==> src/rtl/chip8_mem_seq.sv <==
// rtl/chip8_mem_seq.sv - CHIP-8 Fx55/Fx65/Fx33 memory sequencer; CHIP8_I_INCREMENT_EN enables I post-increment
module chip8_mem_seq (
  input  logic        clk,
  input  logic        rst,
  input  logic        start,
  input  logic [1:0]  op,
  input  logic [3:0]  x,
  input  logic [11:0] i_addr,
  output logic [3:0]  rf_raddr,
  input  logic [7:0]  rf_rdata,
  output logic        rf_we,
  output logic [3:0]  rf_waddr,
  output logic [7:0]  rf_wdata,
  output logic [11:0] mem_addr,
  output logic        mem_re,
  output logic        mem_we,
  output logic [7:0]  mem_wdata,
  input  logic [7:0]  mem_rdata,
  output logic        i_we,
  output logic [11:0] i_wdata,
  output logic        stall,
  output logic        done,
  output logic        trap
);

  typedef enum logic [2:0] {IDLE, STORE, LOAD, LOAD_TAIL, BCD, FIN} state_t;

  state_t      state, state_next;
  logic [3:0]  k, k_next, x_q;
  logic [11:0] i_q, addr_k;
  logic [7:0]  v_q, rem;
  logic        trap_q;
  logic [1:0]  hund;
  logic [3:0]  tens, ones;
  logic [7:0]  digit;
`ifdef CHIP8_I_INCREMENT_EN
  logic        bcd_q;
`endif

  assign addr_k = i_q + {8'd0, k};
  assign trap   = trap_q;

  // Subtract-compare BCD split of the latched Vx
  always_comb begin
    hund = 2'd0;
    rem  = v_q;
    if (v_q >= 8'd200) begin
      hund = 2'd2;
      rem  = v_q - 8'd200;
    end else if (v_q >= 8'd100) begin
      hund = 2'd1;
      rem  = v_q - 8'd100;
    end
    tens = 4'd0;
    for (int d = 1; d < 10; d++) begin
      if (rem >= 8'(d * 10)) tens = 4'(d);
    end
    ones = 4'(rem - 8'(tens) * 8'd10);
    case (k)
      4'd0:    digit = {6'd0, hund};
      4'd1:    digit = {4'd0, tens};
      default: digit = {4'd0, ones};
    endcase
  end

  always_comb begin
    state_next = state;
    k_next     = k;
    rf_raddr   = 4'd0;
    rf_we      = 1'b0;
    rf_waddr   = 4'd0;
    rf_wdata   = 8'd0;
    mem_addr   = 12'd0;
    mem_re     = 1'b0;
    mem_we     = 1'b0;
    mem_wdata  = 8'd0;
    i_we       = 1'b0;
    i_wdata    = 12'd0;
    stall      = 1'b0;
    done       = 1'b0;
    case (state)
      IDLE: begin
        // rst gates the pass-through paths so outputs read zero during reset
        if (rst) rf_raddr = x;
        stall = start && rst;
        if (start) begin
          k_next = 4'd0;
          case (op)
            2'd0:    state_next = STORE;
            2'd1:    state_next = LOAD;
            2'd2:    state_next = BCD;
            default: state_next = IDLE;
          endcase
        end
      end
      STORE: begin
        stall     = 1'b1;
        rf_raddr  = k;
        mem_we    = 1'b1;
        mem_addr  = addr_k;
        mem_wdata = rf_rdata;
        if (k == x_q) state_next = FIN;
        else          k_next     = k + 4'd1;
      end
      LOAD: begin
        stall    = 1'b1;
        mem_re   = 1'b1;
        mem_addr = addr_k;
        if (k != 4'd0) begin
          rf_we    = 1'b1;
          rf_waddr = k - 4'd1;
          rf_wdata = mem_rdata;
        end
        if (k == x_q) state_next = LOAD_TAIL;
        else          k_next     = k + 4'd1;
      end
      LOAD_TAIL: begin
        stall      = 1'b1;
        rf_we      = 1'b1;
        rf_waddr   = x_q;
        rf_wdata   = mem_rdata;
        state_next = FIN;
      end
      BCD: begin
        stall     = 1'b1;
        mem_we    = 1'b1;
        mem_addr  = addr_k;
        mem_wdata = digit;
        if (k == 4'd2) state_next = FIN;
        else           k_next     = k + 4'd1;
      end
      FIN: begin
        done = 1'b1;
`ifdef CHIP8_I_INCREMENT_EN
        if (!bcd_q) begin
          i_we    = 1'b1;
          i_wdata = i_q + {8'd0, x_q} + 12'd1;
        end
`endif
        state_next = IDLE;
      end
      default: state_next = IDLE;
    endcase
  end

  always_ff @(posedge clk or negedge rst) begin
    if (!rst) begin
      state  <= IDLE;
      k      <= 4'd0;
      x_q    <= 4'd0;
      i_q    <= 12'd0;
      v_q    <= 8'd0;
      trap_q <= 1'b0;
`ifdef CHIP8_I_INCREMENT_EN
      bcd_q  <= 1'b0;
`endif
    end else begin
      state  <= state_next;
      k      <= k_next;
      trap_q <= (state == IDLE) && start && (op == 2'd3);
      if (state == IDLE && start) begin
        x_q <= x;
        i_q <= i_addr;
        v_q <= rf_rdata;
`ifdef CHIP8_I_INCREMENT_EN
        bcd_q <= (op == 2'd2);
`endif
      end
    end
  end

endmodule

==> config.mk <==
export PLATFORM = ihp-sg13g2
export DESIGN_NAME = chip8_mem_seq
export DESIGN_NICKNAME = d
export VERILOG_FILES = /design/src/rtl/chip8_mem_seq.sv
export SDC_FILE = /design/constraint.sdc
export NUM_CORES = 1
export LEC_CHECK = 0
export BUFFER_PORTS_ARGS = -buffer_cell sg13g2_buf_1
export CORE_ASPECT_RATIO = 1.2
export CORE_UTILIZATION = 51
export CTS_CLUSTER_DIAMETER = 50
export DETAILED_ROUTE_END_ITERATION = 6
export PLACE_DENSITY = 0.79
export SLEW_MARGIN = 20
export SYNTH_ARGS = -nofsm -noshare
export SYNTH_HDL_FRONTEND = slang
export SYNTH_SLANG_ARGS = --single-unit
==> constraint.sdc <==
create_clock -name clk -period 1.4 [get_ports clk]
set_input_delay 0.14 -clock clk [delete_from_list [all_inputs] [get_ports clk]]
set_output_delay 0.14 -clock clk [all_outputs]
set_load 0.05 [all_outputs]
* Yosys cells after proc, flatten, opt, wreduce, memory -nomap -nowiden
Cells that the tools add are included.
W data, S select, Z words.
** Word-level totals
- Bits of input ports :: 37
- Bits in registers :: 32
** Operators by class
- Eq/ne operators :: 17
- Order comparisons :: 11
- $add $sub $neg :: 6
- Muxes and demuxes :: 38
- Multiply operators :: 1
- Reductions and logical operators :: 14
** Operators with widths (number)
- $mux W4 :: 13
- $ge A8 B7 Y1 const B :: 4
- $pmux W8 S2 :: 2
- $ge A8 B6 Y1 const B :: 3
- $mux W8 :: 3
- $pmux W4 S2 :: 3
- $ge A8 B5 Y1 const B :: 2
- $pmux W3 S5 :: 1
- $add A12 B4 Y12 :: 1
- $mux W12 :: 1
- $mux W3 :: 4
- $ne A2 B2 Y1 const B :: 6
- $pmux W4 S3 :: 1
- $pmux W3 S3 :: 1
- $ge A8 B4 Y1 const B :: 1
- $ge A8 B8 Y1 const B :: 1
- $reduce_and A4 Y1 :: 2
- $sub A8 B7 Y8 const B :: 1
- $sub A8 B8 Y8 const B :: 1
- $eq A3 B2 Y1 const B :: 2
- $eq A3 B3 Y1 const B :: 2
- $mux W1 :: 6
- $add A4 B1 Y4 const B :: 1
- $eq A2 B2 Y1 const B :: 2
- other kinds (19) :: 23

* Longest topological paths before layout
Gate-level depths: netlist (run 1).
- Depth after elaboration :: 17
- Mapped depth :: 11
- Mapped depth without buffers :: 8

* Worst setup path after synthesis (run 1)
Ideal clock, no wire load.
- Kind :: reg-to-output
- Start :: register state[1]
- End :: output rf_wdata[0]
- Data arrival time :: 1.762 ns
- Path buffers :: 2
- Slack :: -0.502 ns
- Cell stages (with the launch flop) :: 8
- Path through :: dfrbpq_1 buf_2 inv_1 nor3_1 o21ai_1 nor2b_1 buf_1 nor2b_1
** On the way
- Longest elaborated chain between the ends :: 2
** Ends and longest elaborated chain
- start, declared :: line 28 : state_t state, state_next;
- start signal, assigned :: line 158 : state <= state_next;
- $eq A3 B2 Y1 :: line 81 : case (state)
- $pmux W8 S2 * :: line 81
- end, declared :: line 13 : output logic [7:0] rf_wdata,
Every way passes the cells marked *; elsewhere a longest branch is shown, timed or not.

* Worst setup path after layout (run 1)
- Start :: register v_q[5]
- End :: output mem_wdata[3]
** On the way
- Longest elaborated chain between the ends :: 17
** Ends and longest elaborated chain
- start, declared :: line 31 : logic [7:0] v_q, rem;
- start signal, assigned :: line 164 : v_q <= rf_rdata;
- $sub A8 B7 Y8 or $ge A8 B7 Y1 (tied branches) :: line 52, 50
- $mux W8 :: line 50 : end else if (v_q >= 8'd100) begin
- $mux W8 * :: line 47 : if (v_q >= 8'd200) begin
- $ge A8 B4 Y1 :: line 56 : if (rem >= 8'(d * 10)) tens = 4'(d);
- $mux W1 :: line 56
- $mux W4 (8 in a row) :: line 56
- $mul A4 B3 Y3 :: line 58 : ones = 4'(rem - 8'(tens) * 8'd10);
- $sub A4 B4 Y4 :: line 58
- $pmux W4 S2 * :: line 59 : case (k)
- $pmux W8 S2 * :: line 81
- end, declared :: line 17 : output logic [7:0] mem_wdata,
Marked as above.

==> results of run 1 <==
sequential cells by signal, summed over array words and instances (netlist names):
| signal | count |
|---|---|
| x_q | 4 |
| v_q | 8 |
| trap | 1 |
| i_q | 12 |
| state | 3 |
| k | 4 |
layout make-up:
type                    count  area share, %
tie cells                  13           1.09
clock buffers              16           2.10
repair buffers            267           32.3
flip-flops and latches     32           18.5
multi-input cells         350           44.5
inverters                  21           1.56
worst max path at each step:
stage | startpoint | end | slack [ns] | cells after the start
floorplan | v_q[6] | mem_wdata[2] | -0.26 | 9
global placement | v_q[4] | mem_wdata[3] | -0.24 | 12
detailed placement | v_q[4] | mem_wdata[3] | -0.31 | 12
CTS | v_q[6] | mem_wdata[3] | -0.46 | 11
global route | v_q[5] | mem_wdata[2] | -0.64 | 11
finish | v_q[5] | mem_wdata[3] | -0.55 | 12
stage by stage:
stage | util, % | cells | instance area [um^2]
after floorplan | - | 465 | 6090
after global placement | 69.4 | 632 | 7660
after detailed placement | 69.4 | 632 | 7660
after CTS | 75.4 | 688 | 8330
after global routing | 78.0 | 699 | 8620
final | 78.0 | 699 | 8620
routing by layer:
layer / wire, um / global-route usage [%] / share of wire (%)
Metal3: 6860 / 14.1 / 35
Metal4: 2710 / 0.888 / 14
Metal5: 40 / 0 / 0.20
Metal2: 10100 / 34.1 / 51
critical path: stages (launching register included):
cell and delay, ns:
dfrbpq_2 0.21, buf_2 0.10, buf_8 0.08, nand3b_1 0.15
buf_1 0.11, o21ai_1 0.05, a22oi_1 0.13, nand2_1 0.06
a22oi_1 0.14, nor3_2 0.16, a21oi_1 0.06, o21ai_1 0.18
buf_8 0.14
cells in the final DEF (no fill, tap or decap), drive strengths merged:
cell | synthesis | layout
and2 | 13 | 13
or4 | 2 | 2
nor2 | 41 | 41
dfrbpq | 32 | 32
nor4 | 2 | 2
nand3b | 3 | 3
xnor2 | 13 | 13
nand3 | 17 | 17
nor2b | 25 | 25
and4 | 1 | 1
a21o | 10 | 10
mux2 | 27 | 27
mux4 | 1 | 1
inv | 21 | 21
tielo | 1 | 13
buf | 49 | 283
nor3 | 9 | 9
and3 | 3 | 3
a22oi | 19 | 19
nand2 | 48 | 48
nand4 | 7 | 7
a221oi | 6 | 6
o21ai | 48 | 48
or2 | 8 | 8
a21oi | 25 | 25
xor2 | 9 | 9
or3 | 3 | 3
nand2b | 10 | 10
what timing repair did:
action                                  in CTS  in global routing
resized for setup                           50                 49
endpoints found under the setup margin      39                 52
pin swaps                                   21                 36
setup buffers                               42                 23
hold buffers                                 0                  0
cells by family after synthesis:
family / after synthesis
AND/OR/NAND/NOR: 192
AO/OA/AOI/OAI: 108
buffers and inverters: 70
flip-flops: 32
multiplexers: 28
XOR/XNOR: 22
other: 1
power by group:
| part | internal [mW] | switching [mW] | total (mW) |
|---|---|---|---|
| registers | 1.86 | 0.365 | 2.23 |
| clock network | 0.292 | 0.259 | 0.551 |
| logic | 3.66 | 4.37 | 8.03 |
==> flow_summary.yaml, run 1 <==
timing:
  clock_skew_ns: 0.00633
  worstMarginPinSlew_ns: 0.247
  finalCriticalPeriod_ns: 1.95
  clock.fmax_mhz: 513
  setup_slack_ns: -0.551
  finalHoldViolCount: 0
  drv_fanout: 0
  rsz0062_at_grt: "true"
  slew-limit-headroom_pct: 90.2
  whs_ns: 0.0972
  finalSetupViolCount: 23
  setup-tns-final_ns: -5.55
  finalCritPeriodShare_pct: 139
  slew_violations: 0
die:
  start_util_pct: 52.9
  tap_cells: 0
  core_area_mm2: 0.0110
  die_x_um: 133
  die_y_um: 152
  io_pins: 92
  num_rows: 30
  dieArea_mm2: 0.0202
route:
  drt_wl_total_um: 19700
  wl_per_cell_um: 28.2
  drt-pass1-iter-count: 5
  vias: 4655
  ant_nets: 0
  drtIter0Drc: 434
  vias_per_cell: 6.66
  drc: 0
placed_design:
  dp_hpwl_um: 12700
  port_buffers: 78
  gp_congestion: 0.601
  dp_slack_ns: -0.306
global_route:
  grt_pass1_wl_um: 26900
  grt_pass1_vias: 3978
  antenna_found_initial: 0
  track_usage_pct: 11.6
  grt_max_degree: 9
  grt_overflow: 0
yosys:
  synthMuxAreaShare_pct: 9.04
  dominantRegCellSynth: "dfrbpq_1"
  synth_compound_area_share_pct: 18.7
  yosysWarnings: 1
  synth-seq-cells: 32
  syn_inst: 453
  netlist.area_leader.share_pct: 26.8
  synth_area_leaders: "dfrbpq_1 27%, mux2_1 8.4%, o21ai_1 7.5%"
  syn_avg_cell_area_um2: 12.9
  synth_cell_types: 40
  synth_common_cells: "48 x nand2_1, 48 x o21ai_1, 38 x nor2_1"
  synth_comb_area_leader: "simple AND/OR/NAND/NOR gates"
  yosysSeqAreaShare_pct: 26.8
  synth-simple-area-share_pct: 29.0
  netlist_area_mm2: 0.00584
  synthXorXnorAreaFrac_pct: 5.46
  yosysTopAreaCell: "dfrbpq_1"
pwr:
  finalPower_mw: 10.8
  power.density_mw_per_mm2: 1250
  vdd_drop_max_mv: 14.7
  power_leakage_nw: 243
clock_tree:
  max-clock-path-buffers: 2
  numCtsBuffers: 9
  tritoncts: "built"
  clk_pin_slew_ns: 0.05
  cts_root_buf: "buf_4"
  htreeDepth: 3
  clk_latency_ns: 0.23
  clock_sinks: 32
worst_setup_path:
  reg2reg_from: "v_q[5]"
  path_max_fanout: 8
  cp-start-kind: "flip-flop"
  r2r_cells: 21
  cp.required_ns: 1.26
  crit_arrival_ns: 1.81
  critPathKind: "reg2out"
  endpoint_kind: "output port"
  r2r_end: "v_q[5]"
  ff2ff_setup_slack_ns: -0.40
hold_path:
  min_path_cells: 2
  hold_class: "in2reg"
  holdPathEnd: "i_q[11]"
  hold_start: "i_addr[11]"
layout:
  fillCellCount: 419
  n_antenna_cell: 0
  multi_input_area_mm2: 0.00384
  drive_gt1_share_pct: 26.3
  seq_area_mm2: 0.00159
  area_delta_synth_final_pct: 47.6
  nets: 731
outcome:
  violations: "setup timing"
  status: "finished, violations left"
job:
  cap_viol_max_count: 0
(Power assumes the default switching activity.)
==> run 2: changes to the inputs <==
--- a/config.mk
+++ b/config.mk
@@ -6,11 +6,13 @@
 export NUM_CORES = 1
 export LEC_CHECK = 0
 export BUFFER_PORTS_ARGS = -buffer_cell sg13g2_buf_1
+export CELL_PAD_IN_SITES_DETAIL_PLACEMENT = 0
+export CELL_PAD_IN_SITES_GLOBAL_PLACEMENT = 2
 export CORE_ASPECT_RATIO = 1.2
-export CORE_UTILIZATION = 51
+export CORE_UTILIZATION = 30
 export CTS_CLUSTER_DIAMETER = 50
 export DETAILED_ROUTE_END_ITERATION = 6
-export PLACE_DENSITY = 0.79
+export PLACE_DENSITY_LB_ADDON = 0.1
 export SLEW_MARGIN = 20
 export SYNTH_ARGS = -nofsm -noshare
 export SYNTH_HDL_FRONTEND = slang
==> flow_summary.yaml, run 2 (synthesis gave the netlist of run 1 again) <==
outcome:
  status: "finished, violations left"
  violations: "setup timing"
worst_setup_path:
  reg2reg_from: "k[0]"
  r2r_cells: 10
  endpoint_kind: "output port"
  cp.required_ns: 1.26
  critPathKind: "reg2out"
  crit_arrival_ns: 1.71
  cp-start-kind: "flip-flop"
  cp-startpoint: "v_q[5]"
  worstSetupEndpoint: "mem_wdata[3]"
  r2r_end: "k[0]"
  ff2ff_setup_slack_ns: 0.11
  path_max_fanout: 7
layout:
  final_common_cell: "buf_1"
  regMostFlops: "i_q"
  area_delta_synth_final_pct: 44.1
  n_antenna_cell: 0
  finish.utilization_pct: 44.0
  top_regs: "i_q: 12 flops, v_q: 8 flops"
  most-common-layout-cells: "165 x buf_1, 52 x buf_8, 48 x o21ai_1"
  final_cells: 670
  final_area_mm2: 0.00842
  drive_gt1_share_pct: 23.7
  largest_reg_flops: 12
  fillCellCount: 1240
  nets: 702
global_route:
  grt_max_degree: 9
  track_usage_pct: 7.33
  grt_pass1_wl_um: 25800
  grt_pass1_vias: 3919
  grt_overflow: 0
  antenna_found_initial: 0
placed_design:
  dp_slack_ns: -0.317
  gp_congestion: 0.588
  dp_cells: 638
  placed_area_mm2: 0.00783
  port_buffers: 78
  dp_hpwl_um: 13800
route:
  wl_per_cell_um: 24.7
  drc: 0
  vias_per_cell: 5.56
  drtIter0Drc: 224
  vias: 3728
  drt-pass1-iter-count: 4
  drt_wl_total_um: 16500
  ant_nets: 0
hold_path:
  hold_class: "in2reg"
die:
  num_rows: 40
  dieArea_mm2: 0.0305
  tap_cells: 0
  start_util_pct: 30.5
  io_pins: 92
  core_area_mm2: 0.0192
  die_y_um: 188
  die_x_um: 162
job:
  cap_viol_max_count: 0
clock_tree:
  clk_latency_ns: 0.17
  max-clock-path-buffers: 2
  numCtsBuffers: 9
  clk_pin_slew_ns: 0.03
  cts_root_buf: "buf_8"
  clock_sinks: 32
  htreeDepth: 3
  holdBufCountCts: 0
  tritoncts: "built"
timing:
  clock_skew_ns: 0.00496
  drv_fanout: 0
  setup-tns-final_ns: -2.38
  finalCriticalPeriod_ns: 1.85
  rsz0062_at_grt: "true"
  finalHoldViolCount: 0
  finalSetupViolCount: 12
  finalCritPeriodShare_pct: 132
  slew_violations: 0
  slew-limit-headroom_pct: 89.5
  worstMarginPinSlew_ns: 0.264
  clock.fmax_mhz: 541
  setup_slack_ns: -0.449
pwr:
  vdd_drop_max_mv: 16.7
  power.density_mw_per_mm2: 1240
  power_leakage_nw: 725
[run 2: cell type report]
cell class                 count  area [um^2]  area share, %
clock buffer                  16          263           3.12
inverter                      21          132           1.57
multi-input combinational    350         3810           45.3
sequential                    32         1590           18.8
tie                           13         94.3           1.12
timing repair buffer         238         2530           30.1
[run 2: worst max-delay path, stage by stage (launching register included)]
cell	delay (ns)
dfrbpq_2	0.21
and2_2	0.11
a221oi_1	0.16
a22oi_1	0.22
or4_1	0.21
a21o_2	0.17
nor3_2	0.14
a21oi_2	0.05
o21ai_1	0.14
buf_8	0.13
[run 2: where the power goes]
| group | internal (mW) | switching (mW) |
|---|---|---|
| sequential | 1.86 | 0.322 |
| combinational | 3.44 | 3.98 |
| clock | 0.527 | 0.279 |
[run 2: repair_timing]
| item | 4_1_cts | 5_1_grt |
|---|---|---|
| setup buffers | 7 | 12 |
| resized for setup | 34 | 20 |
| setup endpoints to repair | 33 | 35 |
| pin swaps | 22 | 21 |
[run 2: routing by layer]
layer	share of wire, %	up-vias	GRT usage [%]	wire (um)
Metal3	39	88	10.3	6520
Metal2	57	1652	20.0	9440
Metal5	0	-	0	0
Metal4	3.4	0	0	560
Metal1	-	1988	-	-
[run 2: per-stage QoR]
step / hold slack, ns / power, mW
3_5_place_dp: 0.315 / 9.26
6_report: 0.161 / 10.4
5_1_grt: 0.144 / 11.1
4_1_cts: 0.147 / 10.3
2_1_floorplan: 0.237 / 6.54
3_3_place_gp: 0.313 / 9.26
[run 2: worst min path at each step]
| stage | from | endpoint | slack, ns | depth (start not counted) |
|---|---|---|---|---|
| final | i_addr[7] | i_q[7] | 0.16 | 2 |
| after global routing | i_addr[7] | i_q[7] | 0.14 | 2 |
| after CTS | op[1] | trap | 0.15 | 3 |
| after detailed placement | v_q[0] | v_q[0] | 0.32 | 1 |
| after global placement | v_q[0] | v_q[0] | 0.31 | 1 |
| after floorplan | rst | i_q[0] | 0.24 | 0 |
